`config.mk`:
```
export PLATFORM = ihp-sg13g2
export DESIGN_NAME = dcache_ctrl
export DESIGN_NICKNAME = d
export VERILOG_FILES = /design/src/rtl/dcache_ctrl.sv
export SDC_FILE = /design/constraint.sdc
export NUM_CORES = 1
export LEC_CHECK = 0
export ABC_AREA = 1
export BUFFER_PORTS_ARGS = -buffer_cell sg13g2_buf_4
export CORE_ASPECT_RATIO = 0.7
export CORE_MARGIN = 24
export CORE_UTILIZATION = 25
export DETAILED_ROUTE_END_ITERATION = 10
export GPL_TIMING_DRIVEN = 0
export HOLD_SLACK_MARGIN = 0.15
export PLACE_DENSITY = 0.38
export SETUP_SLACK_MARGIN = 0.3
export SLEW_MARGIN = 5
export SYNTH_ARGS = -nofsm -noshare
export SYNTH_HDL_FRONTEND = slang
export SYNTH_SLANG_ARGS = --single-unit
```
`constraint.sdc`:
```
create_clock -name clk -period 4.2 [get_ports clk]
set_input_delay 0 -clock clk [delete_from_list [all_inputs] [get_ports clk]]
set_output_delay 0 -clock clk [all_outputs]
set_load 0.01 [all_outputs]
```
`src/rtl/dcache_ctrl.sv`:
```
// Direct-mapped, write-through, no-write-allocate data cache for the MEM stage.
// Read hits are served combinationally; read misses and all stores stall until memory completes.
module dcache_ctrl #(
   parameter int ADDRESS_WIDTH = 32,
   parameter int DATA_WIDTH    = 32,
   parameter int SET_WIDTH     = 3,
   parameter int CNT_WIDTH     = 16
) (
   input  logic                     clk,
   input  logic                     rst,
   input  logic                     req_valid,
   input  logic                     req_we,
   input  logic [ADDRESS_WIDTH-1:0] req_addr,
   input  logic [DATA_WIDTH-1:0]    req_wdata,
   output logic [DATA_WIDTH-1:0]    rdata,
   output logic                     stall,
   input  logic                     flush,
   output logic                     mem_req,
   output logic                     mem_we,
   output logic [ADDRESS_WIDTH-1:0] mem_addr,
   output logic [DATA_WIDTH-1:0]    mem_wdata,
   input  logic                     mem_ready,
   input  logic [DATA_WIDTH-1:0]    mem_rdata,
   output logic [CNT_WIDTH-1:0]     hit_cnt,
   output logic [CNT_WIDTH-1:0]     miss_cnt
);

   localparam int NUM_SETS  = 1 << SET_WIDTH;
   localparam int TAG_WIDTH = ADDRESS_WIDTH - SET_WIDTH - 2;
   localparam logic [ADDRESS_WIDTH-1:0] WORD_MASK = {{(ADDRESS_WIDTH-2){1'b1}}, 2'b00};

   typedef enum logic [1:0] {IDLE, RD_MISS, WR_THRU, DONE} state_t;

   state_t state, nextState;

   logic [DATA_WIDTH-1:0] lineData [NUM_SETS];
   logic [TAG_WIDTH-1:0]  lineTag  [NUM_SETS];
   logic [NUM_SETS-1:0]   lineValid;
   logic                  flushPend;

   logic [SET_WIDTH-1:0]  reqIndex, heldIndex;
   logic [TAG_WIDTH-1:0]  reqTag, heldTag;
   logic                  reqHit, heldHit;
   logic                  latchReq, fillLine, updateLine, countHit, countMiss, clearValid;

   assign reqIndex  = req_addr[SET_WIDTH+1:2];
   assign reqTag    = req_addr[ADDRESS_WIDTH-1:SET_WIDTH+2];
   // The in-flight transaction is tracked through the latched mem_addr, not the live request.
   assign heldIndex = mem_addr[SET_WIDTH+1:2];
   assign heldTag   = mem_addr[ADDRESS_WIDTH-1:SET_WIDTH+2];
   assign reqHit    = lineValid[reqIndex] && (lineTag[reqIndex] == reqTag);
   assign heldHit   = lineValid[heldIndex] && (lineTag[heldIndex] == heldTag);

   // NOTE: every signal driven here gets a default first, so no path can infer a latch.
   always_comb begin
      nextState  = state;
      stall      = 1'b0;
      rdata      = '0;
      latchReq   = 1'b0;
      fillLine   = 1'b0;
      updateLine = 1'b0;
      countHit   = 1'b0;
      countMiss  = 1'b0;
      unique case (state)
         IDLE: begin
            if (req_valid) begin
               if (!req_we && reqHit) begin
                  rdata    = lineData[reqIndex];
                  countHit = 1'b1;
               end else begin
                  stall    = 1'b1;
                  latchReq = 1'b1;
                  if (req_we) begin
                     nextState = WR_THRU;
                  end else begin
                     nextState = RD_MISS;
                     countMiss = 1'b1;
                  end
               end
            end
         end
         RD_MISS: begin
            stall = 1'b1;
            if (mem_ready) begin
               fillLine  = 1'b1;
               nextState = DONE;
            end
         end
         WR_THRU: begin
            stall = 1'b1;
            if (mem_ready) begin
               updateLine = heldHit;
               nextState  = DONE;
            end
         end
         DONE: begin
            if (req_valid && !mem_we) rdata = lineData[heldIndex];
            nextState = IDLE;
         end
         default: nextState = IDLE;
      endcase
      if (!rst) begin
         stall = 1'b0;
         rdata = '0;
      end
   end

   assign clearValid = ((state == IDLE) && flush) || ((state == DONE) && (flushPend || flush));

   // NOTE: sequential state uses non-blocking assignments so every register samples pre-edge values.
   always_ff @(posedge clk or negedge rst) begin
      if (!rst) begin
         state     <= IDLE;
         lineValid <= '0;
         flushPend <= 1'b0;
         mem_req   <= 1'b0;
         mem_we    <= 1'b0;
         mem_addr  <= '0;
         mem_wdata <= '0;
         hit_cnt   <= '0;
         miss_cnt  <= '0;
      end else begin
         state   <= nextState;
         mem_req <= (nextState == RD_MISS) || (nextState == WR_THRU);
         if (latchReq) begin
            mem_we    <= req_we;
            mem_addr  <= req_addr & WORD_MASK;
            mem_wdata <= req_wdata;
         end
         if (clearValid) lineValid <= '0;
         else if (fillLine) lineValid[heldIndex] <= 1'b1;
         if (state == DONE) flushPend <= 1'b0;
         else if (flush && (state != IDLE)) flushPend <= 1'b1;
         if (countHit) hit_cnt <= hit_cnt + CNT_WIDTH'(1);
         if (countMiss) miss_cnt <= miss_cnt + CNT_WIDTH'(1);
      end
   end

   // NOTE: data and tag arrays carry no reset; the valid bits alone decide whether a line is usable.
   always_ff @(posedge clk) begin
      if (fillLine) begin
         lineData[heldIndex] <= mem_rdata;
         lineTag[heldIndex]  <= heldTag;
      end else if (updateLine) begin
         lineData[heldIndex] <= mem_wdata;
      end
   end

endmodule
```
======== Word-level counts from Yosys, hierarchy flattened ========
Memories as Yosys holds them, arrays and structs flattened.
Index checks and enable logic that the tools add are counted.
operators by class
  reduce and logical (&&, ||, !) cells .... 18
  $lt $le $gt $ge ......................... 3
  bitwise logic cells ..................... 2
  muxes and demuxes ....................... 42
  add/sub/neg operators ................... 2
  equal/unequal tests ..................... 7
operators with widths
  operator                                                            number
  2-to-1 mux 32 bit                                                   5
  one-hot mux 32 bit (2 select lines)                                 1
  equality test 27 bit                                                2
  adder 16 x 1 -> 16 bit (second input constant)                      2
  2-to-1 mux 1 bit                                                    25
  2-to-1 mux 8 bit                                                    2
  logical AND 1 bit                                                   8
  < comparator 3 x 4 -> 1 bit (second input constant)                 2
  2-to-1 mux 2 bit                                                    4
  bitwise OR 8 bit                                                    1
  binary-select mux 1 bit (select 3 bit)                              2
  equality test 2 bit (second input constant)                         3
  one-hot mux 2 bit (3 select lines)                                  1
  nonzero test 2 bit                                                  3
  equality test 2 x 1 -> 1 bit (second input constant)                2
  demux 1 bit (select 3 bit)                                          1
  greater-or-equal comparator 3 x 1 -> 1 bit (second input constant)  1
  logical OR 1 bit                                                    3
  zero test 1 bit                                                     2
  zero test 2 bit                                                     1
  one-hot mux 1 bit (2 select lines)                                  1
  OR reduction 2 bit                                                  1
  bitwise OR 1 bit                                                    1
storage, ports and cells
  register bits after elaboration ......... 107
  logic and storage cells ................. 85
  memories ................................ 2
  bits in writable memories ............... 472
memories
  memory    words  bits a word  rd ports  clocked after memory_dff  write ports  RTL line  source
  lineData  8      32           2         0                         1            36        logic [DATA_WIDTH-1:0] lineData [NUM_SETS];
  lineTag   8      27           2         0                         1            37        logic [TAG_WIDTH-1:0] lineTag [NUM_SETS];

======== Depth between registers and ports, before layout ========
Gate-level depths: netlist (run 1).
  word-level depth ........................ 9
  mapped depth ............................ 25
  depth with buffers taken out ............ 18

======== Least setup slack after synthesis (run 1) ========
OpenSTA, ideal clock, no wires.
  path kind ............................... register to register
  from .................................... reg mem_addr[2]
  to ...................................... mem lineData[7][11]
  period minus slack after synthesis ...... 1.876 ns
  path slack .............................. 2.324 ns
  data required time ...................... 4.082 ns
  stages on the path, launching flop included .. 23
  buffers on the path ..................... 8
  data arrival time ....................... 1.758 ns
  setup time .............................. 0.118 ns
  cell sequence ........................... dfrbpq_1 buf_16 buf_16 nor3_2 buf_8 nand2_2 nand2_1 nor2_2 nand3_1 nand2_2 nor2_2 nand2_2 nor3_2 buf_8 nand2_2 buf_8 nand2_2 buf_8 nand2_2 buf_8 buf_16 nand2_2 nand2_2
between the ends
  cells in the longest elaborated chain, start to end .. 9
RTL lines
  element                                                                               RTL line  source
  from (decl)                                                                           20        output logic [ADDRESS_WIDTH-1:0] mem_addr,
  from (signal assigned)                                                                127       mem_addr <= req_addr & WORD_MASK;
  memory (8 x 27 bit) / binary-select mux 1 bit (select 3 bit) (equally long branches)  n/a
  equality test 27 bit / 2-to-1 mux 1 bit (equally long branches)                       52        assign heldHit = lineValid[heldIndex] && (lineTag[heldIndex] == heldTag);
  logical AND 1 bit                                                                     52
  2-to-1 mux 1 bit                                                                      91        if (mem_ready) begin
  2-to-1 mux 1 bit                                                                      64        unique case (state)
  2-to-1 mux 1 bit                                                                      144       end else if (updateLine) begin
  2-to-1 mux 1 bit                                                                      141       if (fillLine) begin
  2-to-1 mux 1 bit (not written as such)                                                145       lineData[heldIndex] <= mem_wdata;
  2-to-1 mux 32 bit (no line) / bitwise OR 1 bit (equally long branches)                n/a
  to (decl)                                                                             36
Several ways; a longest one is shown, not always the timed one. The select of a mux whose other input is x is not followed.

======== Worst setup path in the final report (run 1) ========
  from .................................... in req_addr[4]
  to ...................................... out rdata[18]
between the ends
  cells in the longest elaborated chain, start to end .. 8
RTL lines
  element                                                                               RTL line  source
  from (decl)                                                                           13        input logic [ADDRESS_WIDTH-1:0] req_addr,
  memory (8 x 27 bit) / binary-select mux 1 bit (select 3 bit) (equally long branches)  n/a
  equality test 27 bit / 2-to-1 mux 1 bit (equally long branches)                       51        assign reqHit = lineValid[reqIndex] && (lineTag[reqIndex] == reqTag);
  logical AND 1 bit                                                                     51
  logical AND 1 bit                                                                     67        if (!req_we && reqHit) begin
  2-to-1 mux 32 bit *                                                                   67
  2-to-1 mux 32 bit *                                                                   66        if (req_valid) begin
  one-hot mux 32 bit (2 select lines) *                                                 64
  2-to-1 mux 32 bit *                                                                   102       if (!rst) begin
  to (decl)                                                                             15        output logic [DATA_WIDTH-1:0] rdata,
Mark *: on every way between the ends. The rest lies on a longest branch, timed or not. The select of a mux whose other input is x is not followed.

==> impl_metrics.ini, run 1 <==
[detailed_routing]
wl_metal4_um = 11100
drt-vias-per-instance = 6.15
detailedRoute.firstPassIterationCount = 5
num_vias = 36600
antenna_violating_nets_post_route = 0
routed_wirelength_um = 316000
wl_per_cell_um = 53.1
drt_drc_violations_left = 0
detailroute.wirelength.metal3_um = 182000
detail_route.wirelength.metal2_um = 115000
1st_iter_drt_viols = 2669

[global_routing]
globalRouteTotalUtil_pct = 12.3
antenna_found_initial = 7
grt_first_pass_wirelength_um = 406000
grt_overflow_total = 0
grt_max_degree = 17
grt_pass1_vias = 37100

[setup_path]
timing.critical_path.from_type = input port
path_class = in -> out
cpMaxStageDelayCell = sg13g2_buf_1
worstReg2RegEnd = lineData[6][15]$_DFFE_PP_
r2r-start = mem_addr[3]$_DFFE_PN0P_
path_max_fanout = 8
r2r_slack_ps = 440
required_ps = 4200
cp-end-kind = output port
cp_slowest_stage_delay_ps = 360
cp.arrival_ps = 3770
worst-r2r-cell-count = 26
critical_path.startpoint = req_addr[4]
timing.critical_path.cells = buf_8 -> inv_8 -> buf_8 -> buf_1 -> buf_8 -> buf_1 -> nand2b_1 -> nand2_1 -> nand3_1 -> nand3_1 -> nand2_1 -> nor2_1 -> nand2_1 -> nor2_1 -> nand2_1 -> nor2_1 -> buf_4 -> buf_8 -> buf_1 -> nand3_1 -> a21oi_1 -> buf_4

[hold_path]
hold_class = in -> reg
hp-start = req_addr[26]
hold_end = mem_addr[26]$_DFFE_PN0P_
hold_depth = 4

[clock_network]
clock_tree.htree_level_count = 4
insertion_delay_ps = 370
cts_buffers = 90
ctsLongestPathBuffers = 3
cts.sink_count = 579
tritoncts = built
clock_pin_transition_on_the_worst_setup_and_hold_timing_paths_ps = 30
cts_root_buf = sg13g2_buf_16

[logic_synthesis]
synth.largest_area_cell = sg13g2_dfrbpq_1
synth.ff_latch_count = 579
syn_avg_cell_area_um2 = 14.6
synth_top_area_share_pct = 41.7
synth.yosys.seq_area_share_pct = 41.7
synth_top_cells_by_area = sg13g2_dfrbpq_1, sg13g2_nand2_2, sg13g2_nand2_1, sg13g2_nand3_1, sg13g2_o21ai_1
postSynth.topFlopCell = sg13g2_dfrbpq_1
post_synthesis_cell_type_count = 35
syn-cell-area_um2 = 68000
yosys_warnings = 1
post_synth_inst_count = 4662

[die]
core_region_area_um2 = 268000
die_area_um2 = 325000
die_w_um = 671
ios = 233
std_cell_rows = 114
taps = 0
die_h_um = 484
floorplan.initialDensity_pct = 25.3

[timing]
fanout_violations = 3
clock_skew_ps = 8.99
worst_pin_slew_ps = 676
grt_setup_unrepaired = no
hold_violations = 0
setup_viol = 0
timing.fmax_mhz = 265
final_period_minus_worst_setup_slack_ps = 3770
timing.final.max_slew_violations = 0
worst_slew_margin_rel_pct = 73.0
fin_crit_sh_pct = 89.7

[finish]
areaGrowthSynthToFinish_pct = 23.8
post_route_cells_drive_above_1_share_pct = 24.7
layout.cells.most_common_list = sg13g2_nand2_1, sg13g2_nand2_2, sg13g2_dfrbpq_1, sg13g2_tiehi, sg13g2_buf_1
post-route-util_pct = 31.4
number_of_nets_in_the_finished_design = 6042
layoutNonFillerInstCount = 5952
layout.cells.most_common = sg13g2_nand2_1

[outcome]
violations = fanout limit
result_of_the_run = finished with violations

[pwr]
power.ir.vdd_worst_mv = 15.3
clock_power_share_pct = 21.6
sw_frac_of_total_pct = 32.9
p_seq_share_pct = 47.8
total_switching_power_mw = 8.18
combinational_share_of_power_pct = 30.6
power.leakage_nw = 12000
internal_power_mw = 16.7
power_density_nw_per_um2 = 295

[job]
maxCapViolCount = 0

[placement]
place.port_buffers = 219
gp_routability_congestion = 0.524
place.detailed.instances = 5692
detailed_place_hpwl_um = 258000
logic make-up after synthesis:
family / share of synthesized area [%]
flops: 41.7
buf+inv: 11.6
xor+xnor: 1.11
compound gates: 9.85
other cells: 0.0214
simple gates: 35.7
synth_stat cells (3+ instances only):
library cell,n
sg13g2_nand2b_1,117
sg13g2_nor2_1,188
sg13g2_a21oi_1,228
sg13g2_nand4_1,45
sg13g2_buf_4,52
sg13g2_xnor2_1,38
sg13g2_nand3_1,344
sg13g2_nand2_1,1148
sg13g2_nor3_1,9
sg13g2_a221oi_1,5
sg13g2_inv_2,10
sg13g2_dfrbpq_1,579
sg13g2_o21ai_1,319
sg13g2_inv_4,4
sg13g2_a22oi_1,140
sg13g2_nor2b_1,8
sg13g2_buf_16,50
sg13g2_nand3b_1,45
sg13g2_inv_1,185
sg13g2_nor3_2,9
sg13g2_buf_8,97
sg13g2_xor2_1,14
sg13g2_buf_1,153
sg13g2_a21oi_2,9
sg13g2_nor2b_2,3
sg13g2_nor2_2,39
sg13g2_buf_2,30
sg13g2_nand2_2,786
worst max-delay path: cells and delay by family:
kind	cells	cell delay, ps
buf+inv	10	1980
compound gates	1	170
simple gates	11	1600
cell type report:
| cell class | instances | area [µm²] |
|---|---|---|
| clock buffers | 98 | 4450 |
| flip-flops and latches | 579 | 28400 |
| multi-input cells | 3498 | 31800 |
| repair buffers | 714 | 8290 |
| fillers | 18100 | 184000 |
| inverters | 201 | 1160 |
| plain buffers | 382 | 6690 |
| tie cells | 474 | 3440 |
| diodes | 6 | 32.7 |
how the worst max path moves through the flow:
stage / endpoint / slack (ps) / cells past startpoint
floorplan: lineData[7][11]$_DFFE_PP_ / 2320 / 22
global placement: lineData[6][11]$_DFFE_PP_ / 1170 / 21
detailed placement: mem_wdata[7]$_DFFE_PN0P_ / -480 / 22
CTS: rdata[27] / 310 / 21
global route: rdata[27] / 300 / 19
finish: rdata[18] / 430 / 22
repair_timing:
action	in CTS	in global routing
pin swaps	4	1
endpoints found under the hold margin	329	0
resized for setup	18	38
hold buffers	149	0
setup endpoints to repair	205	176
setup buffers	6	1
sequential cells by signal (all words and copies together), names as in the netlist:
name and cells:
miss_cnt 16, mem_we 1, lineValid 8, mem_wdata 32
mem_req 1, state 2, lineTag 216, flushPend 1
mem_addr 30, hit_cnt 16, lineData 256
metrics by stage:
stage / hold WS (ps) / setup TNS (ps) / area, µm² / worst slack [ps] / power (mW)
floorplan: 97.0 / 0 / 71400 / 2320 / 15.4
global placement: 174 / 0 / 74600 / 1170 / 18.7
detailed placement: 175 / -10010 / 77000 / -477 / 19.2
CTS: 161 / 0 / 84100 / 308 / 24.7
global route: 156 / 0 / 84100 / 302 / 25.8
finish: 268 / 0 / 84200 / 432 / 24.8
routing by layer:
metal | vias to the layer above | global-route usage, % | part of all wire (%)
Metal1 | 17600 | - | -
Metal2 | 17300 | 20.8 | 36
Metal3 | 1437 | 26.1 | 57
Metal4 | 224 | 0.454 | 3.5
Metal5 | - | 0.865 | 2.6
power groups by stage:
stage          clock network [mW]  logic, mW  registers, mW
2_1_floorplan                   0       4.12           11.3
3_3_place_gp                    0       6.77           11.9
3_5_place_dp                    0       7.28           11.9
4_1_cts                      5.38       7.43           11.9
5_1_grt                      5.61       8.10           12.1
6_report                     5.37       7.60           11.9
Note: power is estimated with default switching activity, not from simulation.
==> run 2: changes to the inputs <==
--- a/config.mk
+++ b/config.mk
@@ -5,7 +5,6 @@
 export SDC_FILE = /design/constraint.sdc
 export NUM_CORES = 1
 export LEC_CHECK = 0
-export ABC_AREA = 1
 export BUFFER_PORTS_ARGS = -buffer_cell sg13g2_buf_4
 export CORE_ASPECT_RATIO = 0.7
 export CORE_MARGIN = 24
@@ -13,7 +12,7 @@
 export DETAILED_ROUTE_END_ITERATION = 10
 export GPL_TIMING_DRIVEN = 0
 export HOLD_SLACK_MARGIN = 0.15
-export PLACE_DENSITY = 0.38
+export PLACE_DENSITY = 0.39
 export SETUP_SLACK_MARGIN = 0.3
 export SLEW_MARGIN = 5
 export SYNTH_ARGS = -nofsm -noshare
==> constraint.sdc (replaced) <==
create_clock -name clk -period 4.05 [get_ports clk]
set_input_delay 0 -clock clk [delete_from_list [all_inputs] [get_ports clk]]
set_output_delay 0 -clock clk [all_outputs]
set_load 0.01 [all_outputs]
==> run 2 against run 1 <==
Net effect:
- the flow still finishes with violations (fanout limit)
- first-iteration DRC count fell by 21%
- critical path depth is 6 lower
- global-route usage down 1.3 points
- sequential power is essentially flat
- sequential share of layout area rose by 4.7 points
- flip-flop and latch count did not move
- power up 2.5%
- non-clock buffer count fell by 109
- routed wire length fell by 23%
- clock-buffer cell count stayed put
- worst hold slack lost 33 ps
- largest power group unchanged
==> impl_metrics.ini, run 2 <==
[outcome]
result_of_the_run = finished with violations
violations = fanout limit

[pwr]
power.leakage_nw = 10300
power_density_nw_per_um2 = 345
power.ir.vdd_worst_mv = 8.84
report.power.total_mw = 25.5

[clock_network]
clock_tree.htree_level_count = 4
cts_root_buf = sg13g2_buf_16
tritoncts = built
insertion_delay_ps = 360
cts_buffers = 90
cts.sink_count = 579
clock_pin_transition_on_the_worst_setup_and_hold_timing_paths_ps = 30
ctsLongestPathBuffers = 3

[global_routing]
grt_max_degree = 17
grt_pass1_vias = 29200
globalRouteTotalUtil_pct = 11.0
grt.metal2_usage_pct = 21.3
grt-busiest-layer = Metal3
grt_first_pass_wirelength_um = 318000
antenna_found_initial = 2
grt_overflow_total = 0
gr-usage-metal4_pct = 0.289
metal3_usage_pct = 22.0

[die]
taps = 0
die_h_um = 452
core_region_area_um2 = 231000
floorplan.initialDensity_pct = 25.2
die_w_um = 625
die_area_um2 = 282000
std_cell_rows = 106
ios = 233

[setup_path]
cp_slowest_stage_delay_ps = 450
timing.critical_path.from_type = input port
path_common_cell = sg13g2_buf_4
cp-end-kind = flip-flop
timing.critical_path.cells = buf_8 -> buf_4 -> buf_1 -> buf_4 -> buf_2 -> mux2_1 -> xor2_1 -> nor4_1 -> nand4_1 -> nor2b_1 -> buf_4 -> buf_8 -> buf_1 -> buf_4 -> buf_1 -> mux2_1
cpMaxStageDelayCell = sg13g2_buf_1
required_ps = 4290
cp.arrival_ps = 3850
r2r_slack_ps = 470
r2r-start = mem_addr[3]$_DFFE_PN0P_
path_class = in -> reg
worstReg2RegEnd = lineData[2][27]$_DFFE_PP_
worst-r2r-cell-count = 19
path_max_fanout = 8

[timing]
fanout_violations = 1
timing.fmax_mhz = 277
final_period_minus_worst_setup_slack_ps = 3610
worst_slew_margin_rel_pct = 70.9
final.setup.tns_ps = 0
worst_pin_slew_ps = 729
grt_setup_unrepaired = no
setup_viol = 0
hold_violations = 0
timing.final.max_slew_violations = 0
fin_crit_sh_pct = 89.2
clock_skew_ps = 12.5

[detailed_routing]
routed_wirelength_um = 245000
detailedRoute.firstPassIterationCount = 5
drt-vias-per-instance = 6.72
wl_per_cell_um = 58.2
num_vias = 28200
antenna_violating_nets_post_route = 0
1st_iter_drt_viols = 2105
drt_drc_violations_left = 0

[placement]
gp_routability_congestion = 0.488
place.port_buffers = 192
detailed_place_hpwl_um = 191000

[logic_synthesis]
post_synth_inst_count = 2980
syn-cell-area_um2 = 58200
synth_top_cells_by_area = sg13g2_dfrbpq_1, sg13g2_mux4_1, sg13g2_mux2_1, sg13g2_a221oi_1, sg13g2_a22oi_1
synth.most_common_cell = sg13g2_dfrbpq_1
cell_types_with_the_highest_counts_after_synthesis = sg13g2_dfrbpq_1, sg13g2_inv_1, sg13g2_a221oi_1, sg13g2_nor2_1, sg13g2_mux2_1
synth.ff_latch_count = 579
syn_avg_cell_area_um2 = 19.5
synth.yosys.seq_area_share_pct = 48.8
postSynth.topFlopCell = sg13g2_dfrbpq_1
post_synthesis_cell_type_count = 39
synth.largest_area_cell = sg13g2_dfrbpq_1
synth_top_area_share_pct = 48.8
yosys_warnings = 1

[hold_path]
hold_class = in -> async

[finish]
post_route_cells_drive_above_1_share_pct = 12.3
registers.top_by_ff_count = lineData
filler_cell_count_in_the_final_layout = 15000
number_of_nets_in_the_finished_design = 4297
biggestRegsByFlops = lineData: 256 flops, lineTag: 216 flops, mem_wdata: 32 flops
largest_reg_flops = 256
areaGrowthSynthToFinish_pct = 27.0
layout.cells.most_common_list = sg13g2_dfrbpq_1, sg13g2_tiehi, sg13g2_buf_1, sg13g2_inv_1, sg13g2_a221oi_1
layout.cells.most_common = sg13g2_dfrbpq_1

[job]
maxCapViolCount = 0
run 2: cell count changes after synthesis, moves of 130 or more:
| cell | delta |
|---|---|
| sg13g2_a221oi_1 | +286 |
| sg13g2_o21ai_1 | -179 |
| sg13g2_mux4_1 | +130 |
| sg13g2_nand3_1 | -331 |
| sg13g2_mux2_1 | +273 |
| sg13g2_a21oi_1 | -196 |
| sg13g2_nand2_1 | -1004 |
| sg13g2_nand2_2 | -785 |
run 2: worst max path at each step:
stage	startpoint	endpoint	cells past startpoint
6_report	req_addr[4]	mem_addr[26]$_DFFE_PN0P_	16
3_3_place_gp	req_addr[4]	rdata[5]	13
3_5_place_dp	mem_addr[2]$_DFFE_PN0P_	lineData[5][11]$_DFFE_PP_	22
2_1_floorplan	mem_addr[2]$_DFFE_PN0P_	lineData[1][12]$_DFFE_PP_	16
4_1_cts	mem_addr[2]$_DFFE_PN0P_	lineData[5][12]$_DFFE_PP_	22
5_1_grt	mem_addr[4]$_DFFE_PN0P_	lineData[2][18]$_DFFE_PP_	22
run 2: per-stage QoR:
| stage | instances | setup WS, ps | util (%) | hold slack [ps] | cell area (µm²) |
|---|---|---|---|---|---|
| 4_1_cts | 4199 | 304 | 31.9 | 157 | 73700 |
| 6_report | 4202 | 437 | 32.0 | 235 | 73900 |
| 5_1_grt | 4201 | 302 | 32.0 | 176 | 73900 |
| 3_5_place_dp | 3945 | -833 | 28.8 | 162 | 66600 |
| 3_3_place_gp | 3644 | 1120 | 27.9 | 161 | 64400 |
| 2_1_floorplan | 3452 | 2020 | - | 95.6 | 61600 |
run 2: report_power, final:
group / total [mW] / switching [mW] / internal, mW
logic: 8.23 / 4.65 / 3.58
registers: 11.7 / 1.14 / 10.6
clock network: 5.53 / 2.00 / 3.52
run 2: cells by family (layout without fill, tap and decap cells):
group / count (synthesis) / in the layout / share of synthesized area (%)
AOI/OAI and AO/OA: 674 / 674 / 13.9
buffers and inverters: 646 / 1395 / 9.95
and+or+nand+nor: 608 / 608 / 8.60
DFF: 579 / 579 / 48.8
muxes: 403 / 403 / 17.0
xor gates and xnor gates: 68 / 68 / 1.70
other: 2 / 475 / 0.0250
run 2: layer usage:
layer | vias up | part of all wire, % | routed length, µm
Metal1 | 13400 | - | -
Metal2 | 13900 | 41 | 101000
Metal3 | 904 | 55 | 134000
Metal4 | 71 | 3.2 | 7940
Metal5 | - | 0.66 | 1620
run 2: critical path, delay by kind of cell:
| family | cells | cell delay [ps] |
|---|---|---|
| XOR/XNOR | 1 | 270 |
| buffers and inverters | 10 | 2590 |
| AND/OR/NAND/NOR | 3 | 470 |
| multiplexers | 2 | 490 |
run 2: repair_timing:
action | in CTS | in global routing
pin swaps | 4 | 6
gates resized for setup | 79 | 22
setup buffers | 2 | 2
endpoints found under the setup margin | 385 | 206
hold buffers | 154 | 0
gates cloned | 0 | 0
hold endpoints to repair | 338 | 0
run 2: cell type report:
type	instances	area, µm²	area share [%]
inverters	310	1700	2.30
multi-input cells	1753	24000	32.5
clock buffers	98	4450	6.02
diodes	1	5.44	0.00737
repair buffers	651	7810	10.6
flip-flops and latches	579	28400	38.4
tie cells	474	3440	4.66
plain buffers	336	4110	5.56
==> run 3: changes to the inputs <==
--- a/config.mk
+++ b/config.mk
@@ -5,14 +5,16 @@
 export SDC_FILE = /design/constraint.sdc
 export NUM_CORES = 1
 export LEC_CHECK = 0
+export ABC_AREA = 1
 export BUFFER_PORTS_ARGS = -buffer_cell sg13g2_buf_4
+export CAP_MARGIN = 10
 export CORE_ASPECT_RATIO = 0.7
 export CORE_MARGIN = 24
 export CORE_UTILIZATION = 25
 export DETAILED_ROUTE_END_ITERATION = 10
 export GPL_TIMING_DRIVEN = 0
 export HOLD_SLACK_MARGIN = 0.15
-export PLACE_DENSITY = 0.39
+export PLACE_DENSITY = 0.38
 export SETUP_SLACK_MARGIN = 0.3
 export SLEW_MARGIN = 5
 export SYNTH_ARGS = -nofsm -noshare
==> run 3 against run 2 <==
Net effect:
- final cell count grew 42%
- the run still ends with fanout limit unresolved
- core utilization shrank 0.63 points
- via count grew 30%
- highest routed layer unchanged
- critical path depth grew 10
- combinational power shrank 4.0%
==> impl_metrics.ini, run 3 (synthesized netlist as in run 1, its figures left out) <==
[timing]
fin_crit_sh_pct = 88.4
final.setup.tns_ps = 0
worst_slew_margin_rel_pct = 73.7
grt_setup_unrepaired = no
timing.final.max_slew_violations = 0
setup_viol = 0
final_period_minus_worst_setup_slack_ps = 3580
clock_skew_ps = 9.99
hold_violations = 0
timing.fmax_mhz = 279
worst_pin_slew_ps = 658
fanout_violations = 3
hold_slack_ps = 269

[pwr]
power.ir.vdd_worst_mv = 15.9
power.leakage_nw = 12000
power_density_nw_per_um2 = 306

[clock_network]
tritoncts = built
clock_tree.htree_level_count = 4
clock_pin_transition_on_the_worst_setup_and_hold_timing_paths_ps = 30
ctsLongestPathBuffers = 3
insertion_delay_ps = 370
cts_buffers = 90
cts.sink_count = 579
cts_root_buf = sg13g2_buf_16

[finish]
biggestRegsByFlops = lineData: 256 flops, lineTag: 216 flops, mem_wdata: 32 flops
multiInputGateArea_um2 = 31800
post-route-util_pct = 31.4
number_of_nets_in_the_finished_design = 6043
layoutNonFillerInstCount = 5949
post_route_cells_drive_above_1_share_pct = 24.9
areaGrowthSynthToFinish_pct = 23.8
filler_cell_count_in_the_final_layout = 18100
layout.cells.most_common = sg13g2_nand2_1
largest_reg_flops = 256
registers.top_by_ff_count = lineData
layout.cells.most_common_list = sg13g2_nand2_1, sg13g2_nand2_2, sg13g2_dfrbpq_1, sg13g2_tiehi, sg13g2_buf_1
layout.area.seq_um2 = 28400

[die]
die_w_um = 671
floorplan.initialDensity_pct = 25.3
taps = 0
core_region_area_um2 = 268000
ios = 233
std_cell_rows = 114
die_h_um = 484
die_area_um2 = 325000

[global_routing]
grt_max_degree = 17
antenna_found_initial = 7
globalRouteTotalUtil_pct = 12.3
grt_overflow_total = 0
grt_pass1_vias = 37100
grt_first_pass_wirelength_um = 406000

[placement]
detailed_place_hpwl_um = 258000
gp_routability_congestion = 0.524
place.detailed.instances = 5692
place.port_buffers = 219

[detailed_routing]
antenna_violating_nets_post_route = 0
detail_route.wirelength.metal2_um = 115000
1st_iter_drt_viols = 2706
drt-vias-per-instance = 6.16
routed_wirelength_um = 316000
detailedRoute.firstPassIterationCount = 5
wl_per_cell_um = 53.2
detailroute.wirelength.metal3_um = 182000
wl_metal4_um = 11300
num_vias = 36700
drt_drc_violations_left = 0

[outcome]
result_of_the_run = finished with violations
violations = fanout limit

[setup_path]
path_class = reg -> reg
r2r-start = mem_addr[2]$_DFFE_PN0P_
path_max_fanout = 8
critical_path.startpoint = mem_addr[2]$_DFFE_PN0P_
cp-end-kind = flip-flop
timing.critical_path.from_type = flip-flop
cp.arrival_ps = 3830
required_ps = 4300

[hold_path]
hp-start = req_addr[26]
hold_class = in -> reg

[job]
maxCapViolCount = 0
==> run 3: changes by cell type in the layout (fill, tap and decap cells not counted), sizes merged, moves of 130 or more <==
| cell | change |
|---|---|
| a21oi | +204 |
| a221oi | -286 |
| mux2 | -273 |
| mux4 | -130 |
| nand2 | +1789 |
| nand3 | +331 |
| o21ai | +179 |
==> run 3: metal layers <==
layer	global-route usage, %	part of all wire [%]	vias up
Metal1	-	-	17600
Metal2	20.8	36	17400
Metal3	26.2	58	1431
Metal4	0.454	3.6	204
Metal5	0.843	2.5	-
==> run 3: area by class of cell <==
| class | instances | share of cell area [%] |
|---|---|---|
| multi-input combinational | 3498 | 37.7 |
| antenna | 2 | 0.0129 |
| sequential | 579 | 33.7 |
| buffer | 382 | 7.95 |
| inverter | 201 | 1.38 |
| clock buffer | 98 | 5.28 |
| tie | 474 | 4.09 |
| timing repair buffer | 715 | 9.88 |
==> run 3: final timing paths <==
| check | endpoint | slack (ps) | cells past startpoint |
|---|---|---|---|
| min in group asynchronous | hit_cnt[7]$_DFFE_PN0P_ | 600 | 3 |
| setup reg to reg | lineData[0][7]$_DFFE_PP_ | 470 | 26 |
| hold reg to reg | lineTag[5][20]$_DFFE_PP_ | 290 | 2 |
| setup / recovery | lineData[0][7]$_DFFE_PP_ | 470 | 26 |
| max in group asynchronous | mem_addr[7]$_DFFE_PN0P_ | 2220 | 6 |
| hold / removal | mem_addr[26]$_DFFE_PN0P_ | 270 | 4 |
==> run 3: timing repair <==
action / 4_1_cts / 5_1_grt
hold buffers: 149 / 0
pin swaps: 5 / 1
setup buffers: 7 / 1
endpoints found under the hold margin: 329 / 0
endpoints found under the setup margin: 306 / 222
resized for setup: 37 / 33
==> run 3: where the power goes <==
group | internal, mW | total (mW) | switching (mW)
Combinational | 2.98 | 7.90 | 4.92
Clock | 3.52 | 5.57 | 2.04
Sequential | 10.8 | 12.3 | 1.53
Total | 17.3 | 25.8 | 8.49
==> run 3: worst max-delay path, cell delays in order (launching register included) <==
cell,delay [ps]
sg13g2_dfrbpq_1,320
sg13g2_buf_16,150
sg13g2_buf_16,70
sg13g2_buf_2,160
sg13g2_nor3_2,80
sg13g2_buf_8,110
sg13g2_buf_8,100
sg13g2_buf_2,250
sg13g2_nand2_2,60
sg13g2_nand2_1,80
sg13g2_nor2_2,70
sg13g2_a21oi_1,170
sg13g2_nor2_2,180
sg13g2_nand2_1,140
sg13g2_nor2_2,80
sg13g2_nand2_1,70
sg13g2_nor2_2,130
sg13g2_buf_8,120
sg13g2_nand2_2,50
sg13g2_buf_8,100
sg13g2_buf_16,80
sg13g2_a21oi_2,70
sg13g2_buf_8,120
sg13g2_buf_8,100
sg13g2_buf_1,400
sg13g2_nand2_2,120
sg13g2_nand2_2,40
==> run 3: per-stage QoR <==
step	setup slack, ps	cell area [µm²]	power, mW
global route	335	84200	26.7
global placement	1020	74600	19.4
floorplan	2170	71400	16.0
detailed placement	-627	77000	19.9
finish	471	84200	25.8
CTS	302	84100	25.6
